--- src/rtl/mem_stage_lsu_pkg.sv ---
// rtl/mem_stage_lsu_pkg.sv - shared types, size codes and store formatting for the LSU
package lsu_pkg;

    typedef enum logic [1:0] {
        IDLE = 2'd0,
        REQ  = 2'd1,
        RSP  = 2'd2,
        DONE = 2'd3
    } lsu_state_t;

    localparam logic [1:0] SIZE_B = 2'b00;
    localparam logic [1:0] SIZE_H = 2'b01;
    localparam logic [1:0] SIZE_W = 2'b10;

    // True when the access size is illegal or the address is not naturally aligned.
    function automatic logic is_misaligned(input logic [1:0] size, input logic [1:0] offset);
        logic bad;
        case (size)
            SIZE_B:  bad = 1'b0;
            SIZE_H:  bad = offset[0];
            SIZE_W:  bad = (offset != 2'b00);
            default: bad = 1'b1;
        endcase
        return bad;
    endfunction

    // Returns {be, wdata}: store data replicated across lanes with the matching byte enables.
    function automatic logic [35:0] store_format(input logic [1:0] size, input logic [1:0] offset,
                                                 input logic [31:0] data);
        logic [3:0]  be;
        logic [31:0] wd;
        case (size)
            SIZE_B: begin
                wd = {4{data[7:0]}};
                be = 4'b0001 << offset;
            end
            SIZE_H: begin
                wd = {2{data[15:0]}};
                be = 4'b0011 << offset;
            end
            SIZE_W: begin
                wd = data;
                be = 4'b1111;
            end
            default: begin
                wd = data;
                be = 4'b0000;
            end
        endcase
        return {be, wd};
    endfunction

endpackage

--- src/rtl/mem_stage_lsu_if.sv ---
// rtl/mem_stage_lsu_if.sv - data-memory request/response bus between LSU and memory
interface mem_stage_lsu_if #(
    parameter int ADDR_W = 32
);
    logic              req_valid;
    logic              req_ready;
    logic              we;
    logic [ADDR_W-1:0] addr;
    logic [31:0]       wdata;
    logic [3:0]        be;
    logic              rsp_valid;
    logic [31:0]       rsp_rdata;
    logic              rsp_err;

    modport master (
        output req_valid, we, addr, wdata, be,
        input  req_ready, rsp_valid, rsp_rdata, rsp_err
    );

    modport slave (
        input  req_valid, we, addr, wdata, be,
        output req_ready, rsp_valid, rsp_rdata, rsp_err
    );
endinterface

--- src/rtl/mem_stage_lsu_load_formatter.sv ---
// rtl/mem_stage_lsu_load_formatter.sv - lane select and sign/zero extension of load data
module mem_load_formatter
    import lsu_pkg::*;
(
    input  logic [31:0] rdata,
    input  logic [1:0]  offset,
    input  logic [1:0]  size,
    input  logic        is_unsigned,
    output logic [31:0] result
);
    logic [31:0] shifted;

    // Shift the addressed lane down to bit 0, then extend according to size and signedness.
    always_comb begin
        shifted = rdata >> {offset, 3'b000};
        case (size)
            SIZE_B:  result = is_unsigned ? {24'h0, shifted[7:0]}
                                          : {{24{shifted[7]}}, shifted[7:0]};
            SIZE_H:  result = is_unsigned ? {16'h0, shifted[15:0]}
                                          : {{16{shifted[15]}}, shifted[15:0]};
            default: result = rdata;
        endcase
    end
endmodule

--- src/rtl/mem_stage_lsu.sv ---
// rtl/mem_stage_lsu.sv - memory-stage load/store unit with pipeline stall control
module mem_stage_lsu
    import lsu_pkg::*;
#(
    parameter int ADDR_W = 32,
    parameter int DATA_W = 32
) (
    input  logic              clk,
    input  logic              reset_n,
    input  logic              op_valid,
    input  logic              op_load,
    input  logic              op_store,
    input  logic [1:0]        op_size,
    input  logic              op_unsigned,
    input  logic [ADDR_W-1:0] op_addr,
    input  logic [DATA_W-1:0] op_wdata,
    mem_stage_lsu_if.master   dmem,
    output logic              stall,
    output logic [DATA_W-1:0] load_data,
    output logic              done,
    output logic              misaligned,
    output logic              bus_err
);
    lsu_state_t state_q, state_d;

    logic              access;
    logic              op_bad;
    logic              stall_c;
    logic              req_valid_c;
    logic              done_c;
    logic              latch_c;
    logic              capture_c;

    logic [ADDR_W-3:0] addr_word_q;
    logic [1:0]        offset_q;
    logic [1:0]        size_q;
    logic              unsigned_q;
    logic              we_q;
    logic [31:0]       wdata_q;
    logic [3:0]        be_q;
    logic [31:0]       load_data_q;
    logic              bus_err_q;
    logic [31:0]       fmt_result;

    assign access = op_valid & (op_load | op_store);
    assign op_bad = is_misaligned(op_size, op_addr[1:0]);

    // The op inputs only matter in IDLE; in DONE the same instruction is still present.
    assign misaligned = access & op_bad & (state_q == IDLE);

    // State register; asynchronous reset aborts any access in flight.
    always_ff @(posedge clk or negedge reset_n) begin
        if (!reset_n) state_q <= IDLE;
        else          state_q <= state_d;
    end

    // Next-state and control decode.
    always_comb begin
        state_d     = state_q;
        stall_c     = 1'b0;
        req_valid_c = 1'b0;
        done_c      = 1'b0;
        latch_c     = 1'b0;
        capture_c   = 1'b0;
        case (state_q)
            IDLE: begin
                if (access && !op_bad) begin
                    stall_c = 1'b1;
                    latch_c = 1'b1;
                    state_d = REQ;
                end
            end
            REQ: begin
                stall_c     = 1'b1;
                req_valid_c = 1'b1;
                if (dmem.req_ready) state_d = RSP;
            end
            RSP: begin
                stall_c = 1'b1;
                if (dmem.rsp_valid) begin
                    capture_c = 1'b1;
                    state_d   = DONE;
                end
            end
            DONE: begin
                done_c  = 1'b1;
                state_d = IDLE;
            end
            default: state_d = IDLE;
        endcase
    end

    // The IDLE detect path is combinational on the op inputs, so mask it while reset is held.
    assign stall          = stall_c & reset_n;
    assign done           = done_c;
    assign dmem.req_valid = req_valid_c;

    // Capture the request when the access is accepted in IDLE; fields stay frozen until reuse.
    always_ff @(posedge clk or negedge reset_n) begin
        if (!reset_n) begin
            addr_word_q <= '0;
            offset_q    <= 2'b00;
            size_q      <= 2'b00;
            unsigned_q  <= 1'b0;
            we_q        <= 1'b0;
            wdata_q     <= 32'h0;
            be_q        <= 4'h0;
        end else if (latch_c) begin
            addr_word_q <= op_addr[ADDR_W-1:2];
            offset_q    <= op_addr[1:0];
            size_q      <= op_size;
            unsigned_q  <= op_unsigned;
            we_q        <= op_store;
            {be_q, wdata_q} <= store_format(op_size, op_addr[1:0], op_wdata);
            if (!op_store) be_q <= 4'h0;
        end
    end

    assign dmem.addr  = {addr_word_q, 2'b00};
    assign dmem.we    = we_q;
    assign dmem.wdata = wdata_q;
    assign dmem.be    = be_q;

    mem_load_formatter u_fmt (
        .rdata       (dmem.rsp_rdata),
        .offset      (offset_q),
        .size        (size_q),
        .is_unsigned (unsigned_q),
        .result      (fmt_result)
    );

    // Register the completion result; stores leave the previous load value untouched.
    always_ff @(posedge clk or negedge reset_n) begin
        if (!reset_n) begin
            load_data_q <= 32'h0;
            bus_err_q   <= 1'b0;
        end else if (capture_c) begin
            bus_err_q <= dmem.rsp_err;
            if (!we_q) load_data_q <= fmt_result;
        end
    end

    assign load_data = load_data_q;
    assign bus_err   = bus_err_q;
endmodule

--- src/flat_wrapper.sv ---
// flat-port wrapper written by rule: the top's interface ports become plain ports
module mem_stage_lsu_flat import lsu_pkg::*;
#(
    parameter int ADDR_W = 32,
    parameter int DATA_W = 32
)
  (clk, reset_n, op_valid, op_load, op_store, op_size, op_unsigned, op_addr, op_wdata, stall, load_data, done, misaligned, bus_err, dmem_req_valid, dmem_we, dmem_addr, dmem_wdata, dmem_be, dmem_req_ready, dmem_rsp_valid, dmem_rsp_rdata, dmem_rsp_err);
  mem_stage_lsu_if #(.ADDR_W(ADDR_W)) dmem_i ();
  input  logic clk;
  input  logic reset_n;
  input  logic op_valid;
  input  logic op_load;
  input  logic op_store;
  input  logic [1:0] op_size;
  input  logic op_unsigned;
  input  logic [ADDR_W-1:0] op_addr;
  input  logic [DATA_W-1:0] op_wdata;
  output logic stall;
  output logic [DATA_W-1:0] load_data;
  output logic done;
  output logic misaligned;
  output logic bus_err;
  output wire logic [$bits(dmem_i.req_valid)-1:0] dmem_req_valid;
  output wire logic [$bits(dmem_i.we)-1:0] dmem_we;
  output wire logic [$bits(dmem_i.addr)-1:0] dmem_addr;
  output wire logic [$bits(dmem_i.wdata)-1:0] dmem_wdata;
  output wire logic [$bits(dmem_i.be)-1:0] dmem_be;
  input wire logic [$bits(dmem_i.req_ready)-1:0] dmem_req_ready;
  input wire logic [$bits(dmem_i.rsp_valid)-1:0] dmem_rsp_valid;
  input wire logic [$bits(dmem_i.rsp_rdata)-1:0] dmem_rsp_rdata;
  input wire logic [$bits(dmem_i.rsp_err)-1:0] dmem_rsp_err;
  assign dmem_req_valid = dmem_i.req_valid;
  assign dmem_we = dmem_i.we;
  assign dmem_addr = dmem_i.addr;
  assign dmem_wdata = dmem_i.wdata;
  assign dmem_be = dmem_i.be;
  assign dmem_i.req_ready = dmem_req_ready;
  assign dmem_i.rsp_valid = dmem_rsp_valid;
  assign dmem_i.rsp_rdata = dmem_rsp_rdata;
  assign dmem_i.rsp_err = dmem_rsp_err;
  mem_stage_lsu #(.ADDR_W(ADDR_W), .DATA_W(DATA_W)) u_core (.clk(clk), .reset_n(reset_n), .op_valid(op_valid), .op_load(op_load), .op_store(op_store), .op_size(op_size), .op_unsigned(op_unsigned), .op_addr(op_addr), .op_wdata(op_wdata), .dmem(dmem_i), .stall(stall), .load_data(load_data), .done(done), .misaligned(misaligned), .bus_err(bus_err));
endmodule
--- config.mk ---
export PLATFORM = ihp-sg13g2
export DESIGN_NAME = mem_stage_lsu_flat
export DESIGN_NICKNAME = d
export VERILOG_FILES = /design/src/rtl/mem_stage_lsu_pkg.sv /design/src/rtl/mem_stage_lsu_if.sv /design/src/rtl/mem_stage_lsu_load_formatter.sv /design/src/rtl/mem_stage_lsu.sv /design/src/flat_wrapper.sv
export SDC_FILE = /design/constraint.sdc
export NUM_CORES = 1
export LEC_CHECK = 0
export ABC_AREA = 1
export BUFFER_PORTS_ARGS = -buffer_cell sg13g2_buf_1
export CAP_MARGIN = 10
export CORE_MARGIN = 20
export CORE_UTILIZATION = 53
export DETAILED_ROUTE_END_ITERATION = 10
export PLACE_DENSITY = 0.82
export SYNTH_ARGS = -nofsm -noshare
export SYNTH_HDL_FRONTEND = slang
export SYNTH_HIERARCHICAL = 1
export SYNTH_SLANG_ARGS = --single-unit
--- constraint.sdc ---
create_clock -name clk -period 1.2 [get_ports clk]
set_input_delay 0.24 -clock clk [delete_from_list [all_inputs] [get_ports clk]]
set_output_delay 0.24 -clock clk [all_outputs]
set_load 0.05 [all_outputs]
==> results.toml, run 1 <==
[min_path]
worst_hold_path.num_cells = 3
holdCritPathClass = "input pin to flip-flop"

[timing]
rsz0062_at_grt = "true"
final-hold-violation-count = 0
max_slew_margin_vs_limit_pct = 87.7
worst_slack_ps = -35.5
drv_fanout = 1
timing_worst_slew_pin_value_ps = 309
layout_worst_path_cycle_share_pct = 103
final.setup_skew_ps = 4.06
setup_viol = 1
finalWorstPathRequiredPeriod_ps = 1240
clock.fmax_mhz = 809
number_of_slew_limit_violations_in_the_final_report = 0

[final_layout]
most_common_library_cell_in_the_layout_ignoring_fill_and_taps = "sg13g2_buf_1"
area_delta_synth_final_pct = 22.9
insertedDiodeCount = 0
most_used_cells_in_the_layout_excluding_fill_and_tap_cells = "263 x sg13g2_buf_1, 195 x sg13g2_nand2_1, 132 x sg13g2_inv_1"
fin_cells = 1035
fin_nets = 1139
post_route_cells_drive_above_1_share_pct = 11.8

[yosys]
synth.cell_area_um2 = 10800
seq_area_frac_synth_pct = 48.4
syn_area_per_cell_um2 = 14.7
synthFlopType = "sg13g2_dfrbpq_1"
synth.yosys.warnings = 5
synth_xor_area_share_pct = 0
synth_largest_type_area_fraction_pct = 48.4
ys_seq_elements = 107
postSynthCellCount = 738
synth_compound_area_share_pct = 13.8
yosys.area.top_type = "sg13g2_dfrbpq_1"
synth.top_cells.by_area = "sg13g2_dfrbpq_1 48%, sg13g2_nand2_1 13%, sg13g2_o21ai_1 10%"
yosys.cell_types.count = 26
synth_comb_area_leader = "simple AND/OR/NAND/NOR gates"
area_share_of_and_or_nand_nor_cells_after_synthesis_pct = 21.7
multiplexer_share_of_the_synthesized_area_pct = 0.335

[worst_setup_path]
worst-r2r-cell-count = 9
timing.critical_path.from_type = "flip-flop"
timing.critical_path.fanout_max = 3
worst_setup_path_end_kind = "output port"
criticalPathCategory = "flip-flop to output port"
critPathRequiredTime_ps = 960
critical_path_arrival_ps = 1000

[clock_tree]
cts_tree = "built"
insertion_delay_ps = 290
clock-sinks = 107
cts.path.max_buffers = 2
cts-root-buf = "sg13g2_buf_8"
htree_levels = 4
post_cts_hold_buffer_count = 0
number_of_clock_buffers_inserted_by_tritoncts = 17
path_clk_slew_ps = 30

[pwr]
power_density_nw_per_um2 = 1310
power.ir.vdd_worst_mv = 53.9
combinational_power_share_pct = 38.7
leakagePower_nw = 500
seq_power_share_pct = 44.0
total_switching_power_mw = 6.47
power.share.clock_pct = 17.3
internal_power_mw = 11.0
swShare_pct = 37.1

[detailed_routing]
post_drt_wl_per_cell_um = 23.7
routed_metal4_length_um = 725
drt_first_iter_violations = 347
wirelength_um = 24500
dr.pass1.iters = 5
routed-via-count = 5549
vias_per_cell = 5.36
metal3_length_um = 10700
metal2Wirelength_um = 13100
postRouteAntennaNets = 0
drt_drc_violations_left = 0

[global_route]
grt_util_all_layers_pct = 9.73
first_global_vias = 5530
global_route_wire_length_before_repair_um = 37300
grt_max_degree = 17
antenna_found_initial = 0
grt.overflow.total = 0

[floorplan]
die_w_um = 183
floorplan.rows = 37
tapcell.inserted = 0
pin_count = 213
core_area_um2 = 19900
die_area_um2 = 33500
fp.dieH_um = 183
initial_utilization_pct = 54.3

[placed_design]
dp_hpwl_um = 20100
weighted_congestion_at_the_end_of_routability_driven_global_placement = 0.616
portBuffers = 210
dp_worst_setup_slack_ps = -52.9
dp.cells = 1006

[outcome]
outcome = "complete, but fails checks"
failed_checks = "fanout limit, setup timing"

[flow_run]
cap_viol_max_count = 0
[flip-flops by register name, indices dropped and copies added (netlist names)]
register,cells
u_core/addr_word_q,30
u_core/dmem.be,4
u_core/state_q,2
u_core/load_data,32
u_core/bus_err,1
u_core/dmem.we,1
u_core/dmem.wdata,32
u_core/unsigned_q,1
u_core/offset_q,2
u_core/size_q,2
[path summary, 6_finish.rpt]
path / from / endpoint / slack, ps
max reg2reg: u_core/state_q[1]$_DFFE_PN0P_ / u_core/dmem.wdata[26]$_DFFE_PN0P_ / 60
max: u_core/state_q[1]$_DFFE_PN0P_ / stall / -40
min reg2reg: u_core/load_data[5]$_DFFE_PN0P_ / u_core/load_data[5]$_DFFE_PN0P_ / 290
min in group asynchronous: reset_n / u_core/dmem.wdata[29]$_DFFE_PN0P_ / 260
min: op_addr[4] / u_core/addr_word_q[2]$_DFFE_PN0P_ / 110
max in group asynchronous: reset_n / u_core/dmem.wdata[16]$_DFFE_PN0P_ / 490
[kinds of logic (layout without fill, tap and decap cells)]
kind of cell | after synthesis | count (layout)
other cells | 1 | 2
flops | 107 | 107
compound gates | 152 | 152
buf+inv | 177 | 473
simple gates | 299 | 299
mux | 2 | 2
[cells in the mapped netlist, types with 6 or more instances]
library cell	n
sg13g2_dfrbpq_1	107
sg13g2_inv_1	127
sg13g2_nand2b_1	11
sg13g2_o21ai_1	119
sg13g2_a21oi_1	12
sg13g2_nor2_1	29
sg13g2_a21oi_2	20
sg13g2_nand2_2	8
sg13g2_nand2_1	195
sg13g2_buf_1	6
sg13g2_buf_8	23
sg13g2_nor2_2	6
sg13g2_nand3_1	42
sg13g2_buf_16	6
[metrics by stage]
step / instance area [um^2] / TNS [ps] / total power, mW / hold slack [ps] / utilization, %
after floorplan: 10800 / 0 / 12.8 / 287 / -
after global placement: 12400 / -21.9 / 14.2 / 277 / 62.4
after detailed placement: 12400 / -407 / 14.4 / 280 / 62.4
after CTS: 13300 / -38.6 / 17.5 / 75.3 / 66.6
after global routing: 13300 / -236 / 18.3 / 88.7 / 66.8
final: 13300 / -35.5 / 17.4 / 108 / 66.8
[routing by layer]
metal / vias to the layer above / global-route usage (%) / part of all wire, %
Metal1: 2951 / - / -
Metal2: 2434 / 24.8 / 53
Metal3: 162 / 15.2 / 44
Metal4: 2 / 0 / 3.0
Metal5: - / 0 / 0.033
[what timing repair did]
action / 4_1_cts / 5_1_grt
setup buffers: 7 / 1
resized for setup: 6 / 12
endpoints found under the setup margin: 8 / 95
pin swaps: 3 / 3
[critical path: stages, from the launching register on]
cell and delay [ps]:
sg13g2_dfrbpq_2 190, sg13g2_inv_4 30, sg13g2_nand2_2 50, sg13g2_nand2b_2 130, sg13g2_nor2_2 80, sg13g2_inv_2 40, sg13g2_a21oi_2 80, sg13g2_buf_8 100
[layout make-up]
| class | count | area [um^2] |
|---|---|---|
| Clock buffer | 17 | 749 |
| Clock inverter | 5 | 27.2 |
| Fill cell | 1020 | 6620 |
| Inverter | 135 | 764 |
| Multi-Input combinational cell | 453 | 3890 |
| Sequential cell | 107 | 5250 |
| Tie cell | 2 | 14.5 |
| Timing Repair Buffer | 316 | 2620 |
[power by group through the flow]
| stage | clock [mW] | combinational (mW) | sequential [mW] |
|---|---|---|---|
| detailed placement | 0 | 6.67 | 7.70 |
| floorplan | 0 | 2.72 | 10.0 |
| finish | 3.02 | 6.75 | 7.67 |
| global placement | 0 | 6.56 | 7.67 |
| CTS | 3.09 | 6.75 | 7.69 |
| global route | 3.22 | 7.27 | 7.81 |
(Power assumes the default switching activity.)
==> run 2: changes to the inputs <==
--- a/config.mk
+++ b/config.mk
@@ -5,13 +5,13 @@
 export SDC_FILE = /design/constraint.sdc
 export NUM_CORES = 1
 export LEC_CHECK = 0
-export ABC_AREA = 1
+export ABC_AREA = 0
 export BUFFER_PORTS_ARGS = -buffer_cell sg13g2_buf_1
 export CAP_MARGIN = 10
 export CORE_MARGIN = 20
-export CORE_UTILIZATION = 53
+export CORE_UTILIZATION = 51
 export DETAILED_ROUTE_END_ITERATION = 10
-export PLACE_DENSITY = 0.82
+export PLACE_DENSITY = 0.81
 export SYNTH_ARGS = -nofsm -noshare
 export SYNTH_HDL_FRONTEND = slang
 export SYNTH_HIERARCHICAL = 1
==> run 2 against run 1 <==
The flow finishes with violations (fanout limit). Final area down 6.6%. Final cell count down 33%. Flip-flop and latch count unchanged. Routed wire length down 8.1%. Non-clock buffer count down 35. Worst setup slack better by 74 ps. Maximum frequency up 6.4%. Synthesized area down 7.7%. Power up 2.6%. Hold slack better by 23 ps. Clock-buffer cell count unchanged. Critical endpoint is now u_core/load_data[24]$_DFFE_PN0P_. Largest cell class unchanged.
==> results.toml, run 2 <==
[placed_design]
postPlaceCellArea_um2 = 11600
dp.cells = 675
dp_hpwl_um = 18800
weighted_congestion_at_the_end_of_routability_driven_global_placement = 0.614
portBuffers = 210

[yosys]
synth_compound_area_share_pct = 8.43
synth.yosys.warnings = 5
synth.cell_area_um2 = 10000
post_synth_most_frequent_cells = "137 x sg13g2_mux2_1, 107 x sg13g2_dfrbpq_1, 26 x sg13g2_a21o_1"
postSynthCellCount = 424
seq_area_frac_synth_pct = 52.4
synth_largest_type_area_fraction_pct = 52.4
ys_seq_elements = 107
yosys.cell_count.top_type = "sg13g2_mux2_1"
yosys.cell_types.count = 31
area_share_of_and_or_nand_nor_cells_after_synthesis_pct = 5.79
multiplexer_share_of_the_synthesized_area_pct = 25.8
synth.top_cells.by_area = "sg13g2_dfrbpq_1 52%, sg13g2_mux2_1 25%, sg13g2_buf_16 4.5%"
synth_xor_area_share_pct = 0
syn_area_per_cell_um2 = 23.6
yosys.area.top_type = "sg13g2_dfrbpq_1"
synthFlopType = "sg13g2_dfrbpq_1"
synth_comb_area_leader = "multiplexers"

[detailed_routing]
dr.pass1.iters = 4
postRouteAntennaNets = 0
vias_per_cell = 6.05
drt_first_iter_violations = 222
post_drt_wl_per_cell_um = 32.3
drt_drc_violations_left = 0
wirelength_um = 22500
routed-via-count = 4225

[clock_tree]
clock-sinks = 107
cts.path.max_buffers = 2
cts_tree = "built"
htree_levels = 4
insertion_delay_ps = 300
number_of_clock_buffers_inserted_by_tritoncts = 17
cts-root-buf = "sg13g2_buf_8"
path_clk_slew_ps = 30
post_cts_hold_buffer_count = 0

[final_layout]
n_fill_cell = 889
fin_cells = 698
insertedDiodeCount = 0
most_common_library_cell_in_the_layout_ignoring_fill_and_taps = "sg13g2_buf_1"
multi_input_comb_area_um2 = 4010
post_route_cells_drive_above_1_share_pct = 10.9
most_used_cells_in_the_layout_excluding_fill_and_tap_cells = "242 x sg13g2_buf_1, 137 x sg13g2_mux2_1, 103 x sg13g2_dfrbpq_1"
area_delta_synth_final_pct = 24.4
postLayoutCoreUtil_pct = 65.5
fin_area_um2 = 12400
ff_latch_area_um2 = 5250
fin_nets = 802

[global_route]
grt_busiest_layer = "Metal2"
grt_util_metal4_pct = 0.165
use_metal2_pct = 24.7
antenna_found_initial = 0
grt.overflow.total = 0
grt_max_degree = 17
first_global_vias = 4667
grt_util_all_layers_pct = 9.47
grt_util_metal3_pct = 14.3
global_route_wire_length_before_repair_um = 34600

[floorplan]
tapcell.inserted = 0
initial_utilization_pct = 52.6
die_w_um = 180
pin_count = 213
floorplan.rows = 36
fp.dieH_um = 180
core_area_um2 = 19000
die_area_um2 = 32400

[timing]
setup_viol = 0
timing_worst_slew_pin_value_ps = 378
final-hold-violation-count = 0
layout_worst_path_cycle_share_pct = 96.8
clock.fmax_mhz = 861
max_slew_margin_vs_limit_pct = 84.9
finalWorstPathRequiredPeriod_ps = 1160
rsz0062_at_grt = "true"
final.setup_skew_ps = 9.27
number_of_slew_limit_violations_in_the_final_report = 0
drv_fanout = 1

[worst_setup_path]
critical-path-slowest-cell = "sg13g2_dfrbpq_2"
worst_setup_path_end_kind = "flip-flop"
timing.critical_path.fanout_max = 8
critical_path.cell_chain = "mux2_1 -> mux4_1 -> and3_2 -> buf_4 -> a21o_1 -> mux2_1"
timing.rr.start = "u_core/offset_q[0]$_DFFE_PN0P_"
worst_path_largest_cell_delay_ps = 230
worst-r2r-cell-count = 6
reg2reg_to = "u_core/load_data[24]$_DFFE_PN0P_"
r2r_setup_slack_ps = 40
criticalPathCategory = "flip-flop to flip-flop"
critPathRequiredTime_ps = 1370
critical_path_arrival_ps = 1330
timing.critical_path.from_type = "flip-flop"
cp_common_cell = "sg13g2_mux2_1"

[min_path]
worst_hold_path.num_cells = 2
worst_hold_startpoint = "op_addr[29]"
timing.hold.worst_endpoint = "u_core/addr_word_q[27]$_DFFE_PN0P_"
holdCritPathClass = "input pin to flip-flop"

[pwr]
power.ir.vdd_worst_mv = 13.1
leakagePower_nw = 509
power_density_nw_per_um2 = 1440

[outcome]
failed_checks = "fanout limit"
outcome = "complete, but fails checks"

[flow_run]
cap_viol_max_count = 0
[run 2: changes by cell type after synthesis, sizes merged, moves of 10 or more]
cell / change
nand2: -183
mux2: +136
inv: -128
o21ai: -99
nand3: -41
a21o: +25
nor2: -25
a21oi: -19
buf: -12
nor2b: +11
nand2b: -10
nor3: +10
[run 2: how the worst max path moves through the flow]
stage	startpoint	to	slack [ps]
after CTS	u_core/state_q[1]$_DFFE_PN0P_	stall	-0.6
after global placement	op_size[0]	u_core/dmem.be[2]$_DFFE_PN0P_	10
final	u_core/offset_q[0]$_DFFE_PN0P_	u_core/load_data[24]$_DFFE_PN0P_	40
after global routing	u_core/state_q[1]$_DFFE_PN0P_	stall	-20
after floorplan	u_core/offset_q[0]$_DFFE_PN0P_	u_core/load_data[30]$_DFFE_PN0P_	40
after detailed placement	op_size[0]	u_core/dmem.be[2]$_DFFE_PN0P_	-40
[run 2: cell families after synthesis]
group / after synthesis
AO/OA/AOI/OAI: 75
AND/OR/NAND/NOR: 64
multiplexers: 140
other: 1
flip-flops: 107
buffers and inverters: 37
[run 2: where the power goes]
group | internal (mW) | total, mW | switching [mW]
logic | 2.56 | 7.05 | 4.49
clock network | 2.01 | 3.01 | 1.00
registers | 7.20 | 7.84 | 0.639
total | 11.8 | 17.9 | 6.13
[run 2: per-stage QoR]
| stage | hold slack [ps] | total power, mW | TNS, ps | worst slack, ps |
|---|---|---|---|---|
| after floorplan | 307 | 13.2 | 0 | 36.5 |
| after global placement | 306 | 14.7 | 0 | 13.1 |
| after detailed placement | 308 | 14.9 | -94.2 | -39.3 |
| after CTS | 115 | 18.0 | -0.602 | -0.602 |
| after global routing | 109 | 18.7 | -32.1 | -18.9 |
| final | 131 | 17.9 | 0 | 38.5 |
[run 2: final cells by class]
cell class / count / area share (%)
tie: 2 / 0.117
clock inverter: 5 / 0.219
clock buffer: 17 / 6.02
sequential: 107 / 42.2
timing repair buffer: 281 / 18.9
multi-input combinational: 279 / 32.2
inverter: 7 / 0.306
[run 2: routing by layer]
metal   share of wire [%]  wire [um]
Metal4                2.8        625
Metal3                 43       9690
Metal5               0.16         36
Metal2                 54      12200
[run 2: timing repair]
action	4_1_cts	5_1_grt
resized for setup	2	10
endpoints found under the setup margin	19	21
setup buffers	0	1
gates cloned	0	0
pin swaps	1	2
[run 2: worst max-delay path, delay by kind of cell, from the launching register on]
kind | cells | cell delay [ps]
simple gates | 1 | 110
buf+inv | 1 | 90
compound gates | 1 | 110
mux | 3 | 490
flops | 1 | 230
